**src/rtl/mac_accum_4x4_if.sv**
```systemverilog
// Operand-stream and result handshake bundle for mac_accum_4x4.
// The master drives operands and result acceptance; the slave (the MAC) drives
// operand readiness and the frame result.
interface mac_accum_4x4_if #(
    parameter int ACC_W = 12,
    parameter int CNT_W = 8
);
    logic             in_valid;
    logic             in_ready;
    logic [3:0]       in_a;
    logic [3:0]       in_b;
    logic             in_last;
    logic             out_valid;
    logic             out_ready;
    logic [ACC_W-1:0] out_data;
    logic [CNT_W-1:0] out_count;
    logic             out_ovf;

    modport master (
        output in_valid, in_a, in_b, in_last, out_ready,
        input  in_ready, out_valid, out_data, out_count, out_ovf
    );

    modport slave (
        input  in_valid, in_a, in_b, in_last, out_ready,
        output in_ready, out_valid, out_data, out_count, out_ovf
    );
endinterface

```
**src/rtl/mac_accum_4x4.sv**
```systemverilog
// Frame-based multiply-accumulate: 4x4 Wallace-tree product registered in
// stage P, summed into a saturating accumulator in stage A, frame total held
// on a valid/ready output until taken.

// 4x4 unsigned multiplier: four partial-product rows reduced by two layers of
// 3:2 carry-save compressors, then one carry-propagate add.
module mul4x4_wallace (
    input  logic [3:0] a_i,
    input  logic [3:0] b_i,
    output logic [7:0] p_o
);
    logic [7:0] pp0, pp1, pp2, pp3;
    logic [7:0] s1, c1, s2, c2;

    // Partial products and carry-save reduction tree
    always_comb begin
        pp0 = {4'b0000, a_i & {4{b_i[0]}}};
        pp1 = {3'b000,  a_i & {4{b_i[1]}}, 1'b0};
        pp2 = {2'b00,   a_i & {4{b_i[2]}}, 2'b00};
        pp3 = {1'b0,    a_i & {4{b_i[3]}}, 3'b000};
        s1  = pp0 ^ pp1 ^ pp2;
        c1  = ((pp0 & pp1) | (pp0 & pp2) | (pp1 & pp2)) << 1;
        s2  = s1 ^ c1 ^ pp3;
        c2  = ((s1 & c1) | (s1 & pp3) | (c1 & pp3)) << 1;
        p_o = s2 + c2;
    end
endmodule

module mac_accum_4x4 #(
    parameter int ACC_W = 12,
    parameter int CNT_W = 8
) (
    input  logic           clk,
    input  logic           rst,
    mac_accum_4x4_if.slave bus
);
    localparam int SUM_W = ACC_W + 1;

    typedef enum logic {RUN, HOLD} state_t;

    state_t           state_q, state_d;
    logic [7:0]       prod;
    logic [7:0]       p_prod_q;
    logic             p_last_q;
    logic             p_valid_q;
    logic [ACC_W-1:0] acc_q;
    logic [CNT_W-1:0] cnt_q;
    logic             fovf_q;
    logic             out_valid_q;
    logic [ACC_W-1:0] out_data_q;
    logic [CNT_W-1:0] out_count_q;
    logic             out_ovf_q;

    logic             accept;
    logic [SUM_W-1:0] sum;
    logic             add_ovf;
    logic [ACC_W-1:0] acc_sat;
    logic [CNT_W-1:0] cnt_inc;

    mul4x4_wallace u_mul (
        .a_i (bus.in_a),
        .b_i (bus.in_b),
        .p_o (prod)
    );

    // A closing term sitting in stage P blocks the next frame from entering
    assign bus.in_ready  = (state_q == RUN) && !(p_valid_q && p_last_q);
    assign accept        = bus.in_valid && bus.in_ready;
    assign bus.out_valid = out_valid_q;
    assign bus.out_data  = out_data_q;
    assign bus.out_count = out_count_q;
    assign bus.out_ovf   = out_ovf_q;

    // Saturating add of the staged product and saturating term count
    always_comb begin
        sum     = {1'b0, acc_q} + SUM_W'(p_prod_q);
        add_ovf = sum[ACC_W];
        acc_sat = add_ovf ? '1 : sum[ACC_W-1:0];
        cnt_inc = (&cnt_q) ? cnt_q : cnt_q + CNT_W'(1);
    end

    // Next-state logic: close a frame into HOLD, release on result handshake
    always_comb begin
        state_d = state_q;
        case (state_q)
            RUN:     if (p_valid_q && p_last_q) state_d = HOLD;
            HOLD:    if (out_valid_q && bus.out_ready) state_d = RUN;
            default: state_d = RUN;
        endcase
    end

    // FSM state register
    always_ff @(posedge clk) begin
        if (rst) state_q <= RUN;
        else     state_q <= state_d;
    end

    // Stage P: register the product of each accepted operand pair
    always_ff @(posedge clk) begin
        if (rst) begin
            p_prod_q  <= '0;
            p_last_q  <= 1'b0;
            p_valid_q <= 1'b0;
        end else begin
            p_valid_q <= accept;
            if (accept) begin
                p_prod_q <= prod;
                p_last_q <= bus.in_last;
            end
        end
    end

    // Stage A: accumulate the frame and publish its total on the closing term
    always_ff @(posedge clk) begin
        if (rst) begin
            acc_q       <= '0;
            cnt_q       <= '0;
            fovf_q      <= 1'b0;
            out_valid_q <= 1'b0;
            out_data_q  <= '0;
            out_count_q <= '0;
            out_ovf_q   <= 1'b0;
        end else begin
            if (out_valid_q && bus.out_ready) out_valid_q <= 1'b0;
            if (p_valid_q) begin
                if (p_last_q) begin
                    out_data_q  <= acc_sat;
                    out_count_q <= cnt_inc;
                    out_ovf_q   <= fovf_q | add_ovf;
                    out_valid_q <= 1'b1;
                    acc_q       <= '0;
                    cnt_q       <= '0;
                    fovf_q      <= 1'b0;
                end else begin
                    acc_q  <= acc_sat;
                    cnt_q  <= cnt_inc;
                    fovf_q <= fovf_q | add_ovf;
                end
            end
        end
    end
endmodule

```
**src/flat_wrapper.sv**
```systemverilog
// flat-port wrapper written by rule: the top's interface ports become plain ports
module mac_accum_4x4_flat 
#(
    parameter int ACC_W = 12,
    parameter int CNT_W = 8
)
  (clk, rst, bus_in_valid, bus_in_a, bus_in_b, bus_in_last, bus_out_ready, bus_in_ready, bus_out_valid, bus_out_data, bus_out_count, bus_out_ovf);
  mac_accum_4x4_if #(.ACC_W(ACC_W), .CNT_W(CNT_W)) bus_i ();
  input  logic clk;
  input  logic rst;
  input wire logic [$bits(bus_i.in_valid)-1:0] bus_in_valid;
  input wire logic [$bits(bus_i.in_a)-1:0] bus_in_a;
  input wire logic [$bits(bus_i.in_b)-1:0] bus_in_b;
  input wire logic [$bits(bus_i.in_last)-1:0] bus_in_last;
  input wire logic [$bits(bus_i.out_ready)-1:0] bus_out_ready;
  output wire logic [$bits(bus_i.in_ready)-1:0] bus_in_ready;
  output wire logic [$bits(bus_i.out_valid)-1:0] bus_out_valid;
  output wire logic [$bits(bus_i.out_data)-1:0] bus_out_data;
  output wire logic [$bits(bus_i.out_count)-1:0] bus_out_count;
  output wire logic [$bits(bus_i.out_ovf)-1:0] bus_out_ovf;
  assign bus_i.in_valid = bus_in_valid;
  assign bus_i.in_a = bus_in_a;
  assign bus_i.in_b = bus_in_b;
  assign bus_i.in_last = bus_in_last;
  assign bus_i.out_ready = bus_out_ready;
  assign bus_in_ready = bus_i.in_ready;
  assign bus_out_valid = bus_i.out_valid;
  assign bus_out_data = bus_i.out_data;
  assign bus_out_count = bus_i.out_count;
  assign bus_out_ovf = bus_i.out_ovf;
  mac_accum_4x4 #(.ACC_W(ACC_W), .CNT_W(CNT_W)) u_core (.clk(clk), .rst(rst), .bus(bus_i));
endmodule
```
**config.mk**
```make
export PLATFORM = ihp-sg13g2
export DESIGN_NAME = mac_accum_4x4_flat
export DESIGN_NICKNAME = d
export VERILOG_FILES = /design/src/rtl/mac_accum_4x4_if.sv /design/src/rtl/mac_accum_4x4.sv /design/src/flat_wrapper.sv
export SDC_FILE = /design/constraint.sdc
export NUM_CORES = 1
export LEC_CHECK = 0
export BUFFER_PORTS_ARGS = -buffer_cell sg13g2_buf_2
export CORE_MARGIN = 25
export CORE_UTILIZATION = 60
export DETAILED_ROUTE_END_ITERATION = 6
export GPL_TIMING_DRIVEN = 0
export PLACE_DENSITY = 0.79
export SLEW_MARGIN = 20
export SYNTH_ARGS = -nofsm -noshare
export SYNTH_HDL_FRONTEND = slang
export SYNTH_HIERARCHICAL = 1
export SYNTH_SLANG_ARGS = --single-unit
```
**constraint.sdc**
```tcl
create_clock -name clk -period 1.95 [get_ports clk]
set_clock_uncertainty 0.15 [all_clocks]
set_input_delay 0.0975 -clock clk [delete_from_list [all_inputs] [get_ports clk]]
set_output_delay 0.0975 -clock clk [all_outputs]
set_load 0.005 [all_outputs]
```
# After elaboration in Yosys (flattened, before gate mapping)
# Cells that the tools add are included.
# classes
muxes	11
shifts	0
eq_ne	0
div_mod_pow	0
magnitude_cmp	0
multipliers	0
bitwise	20
n_addsub	3
n_reduce_logical	7
# op_table
cell	count
two-way mux 12 bit	2
AND 4 bit	4
two-way mux 8 bit	2
AND 6 x 7 -> 7 bit	2
OR 7 bit	2
adder 12 x 8 -> 13 bit	1
adder 7 x 8 -> 8 bit	1
adder 8 x 1 -> 8 bit, second input constant	1
AND reduction 8 bit	1
AND 7 bit	1
XOR 6 x 7 -> 7 bit	1
XOR 7 bit	1
AND 4 x 6 -> 6 bit	1
AND 5 x 6 -> 6 bit	1
two-way mux 1 bit	6
OR 5 x 6 -> 6 bit	1
OR 6 bit	1
XOR 5 x 6 -> 6 bit	1
AND 4 x 5 -> 5 bit	1
XOR 4 x 5 -> 5 bit	1
logical AND 1 bit	4
case mux 1 bit (2 select lines)	1
AND reduction 2 bit	1
logical NOT 1 bit	1
2 further kinds	2
# totals
regBits	54
out_inout_bits	23
in_bits	13
memories	0
latchBits	0
mem_bits_rw	0
mem_bits_ro	0

# Longest topological paths before layout
# Gate-level depths: netlist of the first run.
# depth
word_depth	8
depth_mapped	10
depth_no_buf	9

# Hierarchy
# Netlist of the first run, hierarchy kept.
# by_module_without_submodules
module	area_per_inst_um2	cells_each	n_inst
mac_accum_4x4	5263.1	341	1
mul4x4_wallace	992.4	94	1

# Worst setup path before layout of the first run
# Ideal clock, no wire load.
# synth_path
path_kind	reg2reg
from	register u_core.p_prod_q[0]
to	register u_core.out_data_q[9], in the netlist u_core/bus.out_data[9]
required_time_ps	1681
setup_ps	119
period_less_slack_ps	1765
path_stages_with_launch	8
path_slack_ps	185
arrival_ps	1497
path_cell_list	dfrbpq_1 and2_2 o21ai_1 a221oi_1 a22oi_1 a21oi_2 mux2_2 a21o_1
# synth_via
elab_chain_len	2
# synth_rtl
item	line_no	rtl
start: declaration	mac_accum_4x4.sv:43	logic [7:0] p_prod_q;
start signal: assignment	mac_accum_4x4.sv:107	p_prod_q <= prod;
adder 12 x 8 -> 13 bit	mac_accum_4x4.sv:76	sum = {1'b0, acc_q} + SUM_W'(p_prod_q);
two-way mux 12 bit	mac_accum_4x4.sv:78	acc_sat = add_ovf ? '1 : sum[ACC_W-1:0];
end signal: assignment	mac_accum_4x4.sv:127	out_data_q <= acc_sat;
end: declaration	mac_accum_4x4.sv:50	logic [ACC_W-1:0] out_data_q;
# No other way between the ends.
# A chain may end at the register's enable or synchronous reset.

# Final worst setup path of the first run
# layout_path
from	register u_core.p_prod_q[0]
to	register u_core.out_data_q[4], in the netlist u_core/bus.out_data[4]
# Same word-level chain as after synthesis.

==> qor.csv, run 1 <==
metric,value,unit
cts_buffers,9,
clk_pin_slew,0.05,ns
fin_crit_sh,0.9350,
synth.cell_area,0.006256,mm2
setup_viol,0,
r2r_slack,0.13,ns
route.metal3.wl,4756,um
crit_path_end_kind,flop,
grt_max_degree,9,
finalCriticalPeriod,1.823,ns
cp_max_fo,8,
cp_common_cell,o21ai_1,
reg2reg_to,u_core/bus.out_data[4]$_SDFFE_PP0P_,
grt_pass1_wl,19990,um
report.power.total,2.192,mW
rr_worst_depth,10,
cts_tree,done,
drv_fanout,0,
ys_ff_latch,54,
ys_types,34,
finalMaxSlewViolations,0,
grt.total_usage,0.07366,
leakage,193.8,nW
synthCells,435,
finalHoldViolations,0,
nets,584,
slew-limit-headroom,0.8648,
drt_iter0_markers,269,
cts_sinks,54,
setup.worst_path.end,u_core/bus.out_data[4]$_SDFFE_PP0P_,
gp_congestion,0.4719,
first_global_vias,3173,
avgRoutedWirePerCell,21.61,um
initial_core_util,0.6285,
synth_warnings,5,
nWellTaps,0,
start_kind,flop,
status,"finished, final reports clean",
layout_common_cells,"dfrbpq_1 (54), tiehi (54), nand2_1 (53)",
drive_gt1_frac,0.1121,
worst_path_max_delay_cell,dfrbpq_1,
yosysTopAreaCell,dfrbpq_1,
rsz0062_at_grt,false,
ir_worst_vdd,0.004191,V
ys.flop_type,dfrbpq_1,
htree_levels,3,
via_count,3341,
remaining_drc_errors,0,
final.setup.tns,0,ns
crit_buf_inv,3,
crit_cells,10,
area_delta_synth_final,18.71,%
root_buffer,buf_4,
synth.top_cell.area_share,0.4229,
max_cap_viol_count,0,
ys_seq_area_frac,0.4229,
routed-wl-metal4,716,um
cpLargestDelayFamily,compound AO/OA/AOI/OAI gates,
grt.overflow.total,0,
die-area,0.02314,mm2
antenna_found_initial,0,
io_pins,36,
die_w,152.1,um
numPortBuffers,35,
die_h,152.1,um
path_class,reg -> reg,
critPathMaxStageDelay,0.22,ns
drt_wl_total,12340,um
drtPass1Iterations,4,
cts_buffer_depth,2,
r2r_start,u_core/p_prod_q[0]$_SDFFE_PP0P_,
dpl.hpwl,9661,um
crit_start,u_core/p_prod_q[0]$_SDFFE_PP0P_,
instances_no_fill,571,
core-area,0.009954,mm2
ant_nets,0,
ys_top_cells_by_area,"dfrbpq_1 (42%), o21ai_1 (7.3%), nand2_1 (6.1%)",
arrival,1.77,ns
worstPathCellList,and2_2 -> o21ai_1 -> a221oi_1 -> buf_2 -> a22oi_1 -> a21oi_2 -> buf_2 -> buf_1 -> o21ai_1 -> o21ai_1,
min_path_type,in -> reg,
p_per_area,295.2,mW/mm2
tightest_slew,0.3390,ns
post-route-util,0.7461,
rows,26,
vias_per_cell,5.851,
cp.required,1.90,ns
antenna_cells,0,
clk_latency,0.24,ns
min_from,bus_in_a[0],
metal2_length,6788,um
avgSynthCellArea,14.38,um2
max_freq,548.5,MHz
placedCellCount,545,
-- worst min path at each step --
stage | endpoint | slack [ns] | cells past startpoint
3_3_place_gp | u_core/p_last_q$_SDFFE_PP0P_ | 0.12 | 3
5_1_grt | u_core/bus.out_data[6]$_SDFFE_PP0P_ | 0.05 | 4
2_1_floorplan | u_core/p_last_q$_SDFFE_PP0P_ | 0.05 | 2
6_report | u_core/p_prod_q[1]$_SDFFE_PP0P_ | 0.05 | 5
3_5_place_dp | u_core/p_last_q$_SDFFE_PP0P_ | 0.13 | 3
4_1_cts | u_core/p_prod_q[1]$_SDFFE_PP0P_ | 0.04 | 5
-- sequential cells by signal (all words and copies together), names as in the netlist --
name	flops
u_core/bus.out_valid	1
u_core/p_valid_q	1
u_core/p_last_q	1
u_core/acc_q	12
u_core/p_prod_q	8
u_core/bus.out_count	8
u_core/bus.out_data	12
u_core/state_q	1
u_core/fovf_q	1
u_core/bus.out_ovf	1
u_core/cnt_q	8
-- kinds of logic after synthesis --
kind of cell           after synthesis  synth area share
AO/OA/AOI/OAI                      132            0.2169
XOR/XNOR                            24           0.05569
buffers and inverters               53           0.06062
flip-flops                          54            0.4229
multiplexers                         4           0.01189
other                                1          0.001160
AND/OR/NAND/NOR                    167            0.2309
-- area by class of cell --
cell class / instances / area [um2]
tie cells: 54 / 391.9
inverters: 33 / 179.6
flip-flops and latches: 54 / 2645
clock buffers: 9 / 130.6
fillers: 463 / 2527
repair buffers: 72 / 644.1
plain buffers: 20 / 199.6
clock inverters: 2 / 10.89
multi-input cells: 327 / 3224
-- metrics by stage --
step	hold slack, ns	area (um2)	setup WS (ns)
detailed placement	0.1293	7118	-0.2508
global route	0.05001	7426	0.003918
floorplan	0.05326	6641	0.1846
finish	0.05229	7426	0.1267
global placement	0.1229	6958	-0.1053
CTS	0.03699	7374	0.02796
-- what timing repair did --
action                                  4_1_cts  5_1_grt
setup buffers                                 2        7
gates resized for setup                       0        0
pin swaps                                     1        2
hold buffers                                  6        0
hold endpoints to repair                      5        0
cloned                                        0        0
endpoints found under the setup margin       23       13
-- Yosys cell counts, types with 12 or more instances --
master	count
a21oi_1	39
a221oi_1	12
a22oi_1	13
a21o_1	15
and2_1	19
dfrbpq_1	54
o21ai_1	50
nor3_1	13
buf_1	14
nor2_1	31
nand2_1	53
xnor2_1	19
inv_1	33
-- worst min-delay path: cells and delay by family --
kind            cells  cell delay, ns
xor+xnor            1            0.07
buf+inv             1            0.09
simple gates        2            0.10
compound gates      1            0.05
-- routing by layer --
layer,vias to the layer above,track usage,share of wire
Metal5,-,0,0.0064
Metal4,4,0.0007719,0.058
Metal3,111,0.09993,0.39
Metal2,1468,0.2065,0.55
Metal1,1758,-,-
-- power breakdown --
part	switching (mW)	total, mW	internal (mW)
clock network	0.244	0.418	0.174
registers	0.0167	1.54	1.52
logic	0.142	0.235	0.0929
Power figures use the tool's default switching activity.
==> run 2: changes to the inputs <==
- ABC_AREA: unset -> 1
- CORE_UTILIZATION: 60 -> 59
==> run 2 against run 1 <==
Fmax rose by 2.0%. Non-clock buffer count fell by 24. Sequential share of layout area rose by 2.9 points. Synthesized area fell by 7.0%. Critical path depth rose by 6. Largest power group unchanged. Critical endpoint is now u_core/bus.out_data[2]$_SDFFE_PP0P_. Hold slack got worse by 0.044 ns. Critical path type unchanged. Flip-flop and latch count did not move. Setup slack improved by 0.036 ns.
==> qor.csv, run 2 <==
metric,value,unit
grt.total_usage,0.06288,
die-area,0.02230,mm2
avgSynthCellArea,13.96,um2
core-area,0.009344,mm2
cts_buffers,9,
grt.overflow.total,0,
antenna_cells,0,
ir_worst_vdd,0.002199,V
cts_buffer_depth,2,
gp_congestion,0.4922,
ys_seq_area_frac,0.4545,
post-route-util,0.7350,
synth_most_common_cell,nand2_1,
slew-limit-headroom,0.8918,
ant_nets,0,
initial_core_util,0.6229,
drtPass1Iterations,4,
nets,550,
fin_crit_sh,0.9168,
yosysTopAreaCell,dfrbpq_1,
clk_latency,0.23,ns
leakage,186.2,nW
cts_sinks,54,
tightest_slew,0.2713,ns
setup_viol,0,
rows,25,
die_w,149.3,um
worstPathCellList,nand2_2 -> o21ai_1 -> nand2_1 -> nand2_2 -> nand2_2 -> nand2_2 -> nand2_2 -> nand2_2 -> nand3_1 -> nand2_2 -> nand4_1 -> buf_4 -> buf_4 -> nand2_2 -> nand2_1 -> o21ai_1,
synth_warnings,5,
rsz0062_at_grt,false,
arrival,1.74,ns
ys_types,29,
grt_pass1_wl,16010,um
root_buffer,buf_4,
drt_iter0_markers,204,
finalCriticalPeriod,1.788,ns
synth_common_cells,"nand2_1 (102), dfrbpq_1 (54), inv_1 (49), nand2_2 (41), o21ai_1 (41)",
start_kind,flop,
worst_path_max_delay_cell,dfrbpq_1,
drive_gt1_frac,0.2067,
die_h,149.3,um
max_cap_viol_count,0,
htree_levels,3,
nWellTaps,0,
route.metal3.wl,4016,um
routed-wl-metal4,259,um
first_global_vias,2758,
min_path_type,in -> reg,
synth.cell_area,0.005821,mm2
numPortBuffers,34,
cp.required,1.90,ns
layout_common_cells,"nand2_1 (102), dfrbpq_1 (54), tiehi (54)",
dpl.hpwl,7964,um
max_freq,559.4,MHz
setup_ws,0.1623,ns
synth.top_cell.area_share,0.4545,
place_ws,0.01868,ns
crit_path_end_kind,flop,
synthCells,417,
io_pins,36,
antenna_found_initial,0,
metal2_length,5445,um
finalHoldViolations,0,
grt_max_degree,9,
cp_common_cell,nand2_2,
final.setup.tns,0,ns
drv_fanout,0,
remaining_drc_errors,0,
final_common_cell,nand2_1,
avgRoutedWirePerCell,18.11,um
via_count,2726,
finalMaxSlewViolations,0,
path_class,reg -> reg,
area_delta_synth_final,17.99,%
ys_ff_latch,54,
p_per_area,318.0,mW/mm2
drt_wl_total,9726,um
cp_max_fo,8,
cts_tree,done,
ys_top_cells_by_area,"dfrbpq_1 (45%), nand2_1 (13%), nand2_2 (7.7%)",
clk_pin_slew,0.05,ns
status,"finished, final reports clean",
ys.flop_type,dfrbpq_1,
vias_per_cell,5.076,
critPathMaxStageDelay,0.22,ns
-- run 2: cell types whose count changed in the layout (fill, tap and decap cells not counted), sizes merged, moves of 6 or more --
cell / delta
nand2: +85
buf: -24
inv: +23
and2: -18
a21o: -15
a221oi: -12
a22oi: -12
nor3: -12
nor2: -11
a21oi: -10
o21ai: -9
nand3: +7
xnor2: -6
-- run 2: cell type report --
type,count,area (um2)
Clock buffer,9,130.6
Multi-Input combinational cell,294,2722
Inverter,56,321.1
Fill cell,458,2477
Tie cell,54,391.9
Buffer,12,125.2
Timing Repair Buffer,56,520.7
Sequential cell,54,2645
Clock inverter,2,10.89
-- run 2: path summary, 6_finish.rpt --
check                                            start                              endpoint  slack [ns]  depth (start not counted)
setup / recovery       u_core/p_prod_q[0]$_SDFFE_PP0P_   u_core/bus.out_data[2]$_SDFFE_PP0P_        0.16                         16
hold / removal                             bus_in_b[0]       u_core/p_prod_q[0]$_SDFFE_PP0P_       0.008                          5
setup reg to reg       u_core/p_prod_q[0]$_SDFFE_PP0P_   u_core/bus.out_data[2]$_SDFFE_PP0P_        0.16                         16
hold reg to reg   u_core/bus.out_count[2]$_SDFFE_PP0P_  u_core/bus.out_count[2]$_SDFFE_PP0P_        0.15                          2
-- run 2: power by group --
group	internal [mW]	total (mW)	switching, mW
Combinational	0.0912	0.236	0.145
Clock	0.173	0.401	0.227
Sequential	1.53	1.55	0.0152
-- run 2: cell families after synthesis --
group / count (synthesis) / synth area share
simple gates: 200 / 0.2927
xor+xnor: 20 / 0.04988
compound gates: 74 / 0.1250
other cells: 1 / 0.001247
flops: 54 / 0.4545
buf+inv: 68 / 0.07668
-- run 2: through the flow --
stage | power (mW) | hold slack, ns | instance area (um2) | std cells
floorplan | 1.735 | 0.06935 | 6205 | 470
global placement | 1.782 | 0.08378 | 6514 | 504
detailed placement | 1.796 | 0.08348 | 6615 | 518
CTS | 2.198 | 0.003321 | 6838 | 534
global route | 2.271 | 0.0008792 | 6868 | 537
finish | 2.184 | 0.008214 | 6868 | 537
-- run 2: critical path: cells and delay by family (launching register included) --
family,cells,cell delay (ns)
AO/OA/AOI/OAI,2,0.18
buffers and inverters,2,0.22
flip-flops,1,0.22
AND/OR/NAND/NOR,12,0.88
-- run 2: timing repair --
item,4_1_cts,5_1_grt
hold buffers,5,0
setup buffers,0,3
gates resized for setup,0,2
hold endpoints to repair,12,0
endpoints found under the setup margin,0,16
-- run 2: routing by layer --
layer   part of all wire  vias up  GRT usage
Metal1                 -     1531          -
Metal2              0.56     1134     0.1668
Metal3              0.41       59    0.09337
Metal4             0.027        2          0
Metal5           0.00041        -          0
==> run 3: changes to the inputs <==
- RECOVER_POWER: unset -> 25
==> run 3 against run 2 <==
Flip-flop and latch count did not move. Hold slack barely moved. Clock-buffer cell count stayed put. Largest cell class unchanged. Register-to-register slack hardly changed. Highest routed layer unchanged. Final cell count did not move. Die area unchanged. Clock power is essentially flat.
==> qor.csv, run 3 (same netlist as run 2, synthesis figures left out) <==
metric,value,unit
status,"finished, final reports clean",
clk_latency,0.23,ns
r2r_slack,0.16,ns
dpl.hpwl,7964,um
final.setup.tns,0,ns
cp_max_fo,8,
grt_max_degree,9,
max_cap_viol_count,0,
root_buffer,buf_4,
grt.overflow.total,0,
worst_path_max_delay_cell,dfrbpq_1,
grt_pass1_wl,16010,um
crit_path_end_kind,flop,
drtPass1Iterations,4,
cts_sinks,54,
reg2reg_to,u_core/bus.out_data[2]$_SDFFE_PP0P_,
p_per_area,319.6,mW/mm2
core-area,0.009344,mm2
ff_latch_area,0.002645,mm2
drt_iter0_markers,217,
initial_core_util,0.6229,
path_class,reg -> reg,
remaining_drc_errors,0,
min_path_type,in -> reg,
power_switching,0.3876,mW
first_global_vias,2758,
antenna_cells,0,
hold_depth,5,
nFillCells,469,
instances_no_fill,537,
postLayoutCellArea,0.006833,mm2
antenna_found_initial,0,
rsz0062_at_grt,false,
tightest_slew,0.2707,ns
routed-wl-metal4,217,um
placed_area,0.006615,mm2
grt.total_usage,0.06288,
netSwitchingFraction,0.1775,
place_ws,0.01868,ns
max_freq,559.3,MHz
setup_viol,0,
io_pins,36,
route.metal3.wl,3986,um
ant_nets,0,
numPortBuffers,34,
finalHoldViolations,0,
metal2_length,5498,um
drt_wl_total,9717,um
final_common_cell,nand2_1,
cts_buffers,9,
fin_crit_sh,0.9169,
rr_worst_depth,16,
finalMaxSlewViolations,0,
drive_gt1_frac,0.1713,
worstPathCellList,nand2_2 -> o21ai_1 -> nand2_1 -> nand2_2 -> nand2_2 -> nand2_2 -> nand2_2 -> nand2_2 -> nand3_1 -> nand2_2 -> nand4_1 -> buf_4 -> buf_4 -> nand2_2 -> nand2_1 -> o21ai_1,
vias_per_cell,5.061,
finalCriticalPeriod,1.788,ns
rows,25,
p_clk_frac,0.184,
layout_common_cells,"nand2_1 (102), dfrbpq_1 (54), tiehi (54)",
slew-limit-headroom,0.8920,
cts_buffer_depth,2,
nWellTaps,0,
p_int,1.796,mW
start_kind,flop,
min_from,bus_in_b[0],
clk_pin_slew,0.05,ns
combPwrFrac,0.108,
drv_fanout,0,
cts_tree,done,
htree_levels,3,
die-area,0.02230,mm2
report.power.total,2.184,mW
avgRoutedWirePerCell,18.09,um
die_w,149.3,um
via_count,2718,
r2r_start,u_core/p_prod_q[0]$_SDFFE_PP0P_,
seqPwrFrac,0.709,
multi_input_area,0.002722,mm2
nets,550,
ir_worst_vdd,0.002199,V
cp_common_cell,nand2_2,
leakage,186.1,nW
whs_endpoint,u_core/p_prod_q[0]$_SDFFE_PP0P_,
cp.required,1.90,ns
area_delta_synth_final,17.39,%
critPathMaxStageDelay,0.22,ns
arrival,1.74,ns
placedCellCount,518,
die_h,149.3,um
setup_ws,0.1621,ns
gp_congestion,0.4922,
run 3: cell types whose count changed in the layout (fill, tap and decap cells not counted):
cell   previous run  this run
buf_1            24        43
buf_2            34        15
run 3: timing repair:
item                                    in CTS  in global routing
endpoints found under the setup margin       0                 16
endpoints found under the hold margin       12                  0
resized for setup                            0                  2
setup buffers                                0                  3
hold buffers                                 5                  0
run 3: metrics by stage:
step	util	hold slack [ns]
finish	0.7313	0.008011
global route	0.7313	0.0008792
CTS	0.7318	0.003321
detailed placement	0.7080	0.08348
global placement	0.6971	0.08378
floorplan	-	0.06935
run 3: layout make-up:
class	count	share of cell area
Buffer	12	0.01832
Clock buffer	9	0.01912
Clock inverter	2	0.001593
Inverter	56	0.04700
Multi-Input combinational cell	294	0.3983
Sequential cell	54	0.3871
Tie cell	54	0.05736
Timing Repair Buffer	56	0.07116
run 3: worst max-delay path: cells and delay by family, from the launching register on:
family                 cells  cell delay (ns)
AO/OA/AOI/OAI              2             0.18
buffers and inverters      2             0.22
flip-flops                 1             0.22
AND/OR/NAND/NOR           12             0.88
run 3: power by group through the flow:
| stage | sequential (mW) | combinational (mW) | clock (mW) |
|---|---|---|---|
| floorplan | 1.57 | 0.169 | 0 |
| global placement | 1.57 | 0.214 | 0 |
| detailed placement | 1.57 | 0.227 | 0 |
| CTS | 1.55 | 0.235 | 0.416 |
| global route | 1.55 | 0.265 | 0.458 |
| finish | 1.55 | 0.235 | 0.402 |
run 3: how the worst max path moves through the flow:
| stage | from | endpoint | slack (ns) | cells past startpoint |
|---|---|---|---|---|
| floorplan | u_core/p_prod_q[0]$_SDFFE_PP0P_ | u_core/acc_q[8]$_SDFFE_PP0P_ | 0.44 | 15 |
| global placement | u_core/p_prod_q[0]$_SDFFE_PP0P_ | u_core/bus.out_data[1]$_SDFFE_PP0P_ | 0.29 | 15 |
| detailed placement | u_core/p_prod_q[0]$_SDFFE_PP0P_ | u_core/bus.out_data[2]$_SDFFE_PP0P_ | 0.02 | 16 |
| CTS | u_core/p_prod_q[0]$_SDFFE_PP0P_ | u_core/bus.out_data[2]$_SDFFE_PP0P_ | 0.004 | 16 |
| global route | u_core/p_prod_q[0]$_SDFFE_PP0P_ | u_core/acc_q[0]$_SDFFE_PP0P_ | 0.05 | 16 |
| finish | u_core/p_prod_q[0]$_SDFFE_PP0P_ | u_core/bus.out_data[2]$_SDFFE_PP0P_ | 0.16 | 16 |
run 3: per-layer routing:
| metal | part of all wire | global-route usage |
|---|---|---|
| Metal3 | 0.41 | 0.09337 |
| Metal2 | 0.57 | 0.1668 |
| Metal5 | 0.0014 | 0 |
| Metal4 | 0.022 | 0 |
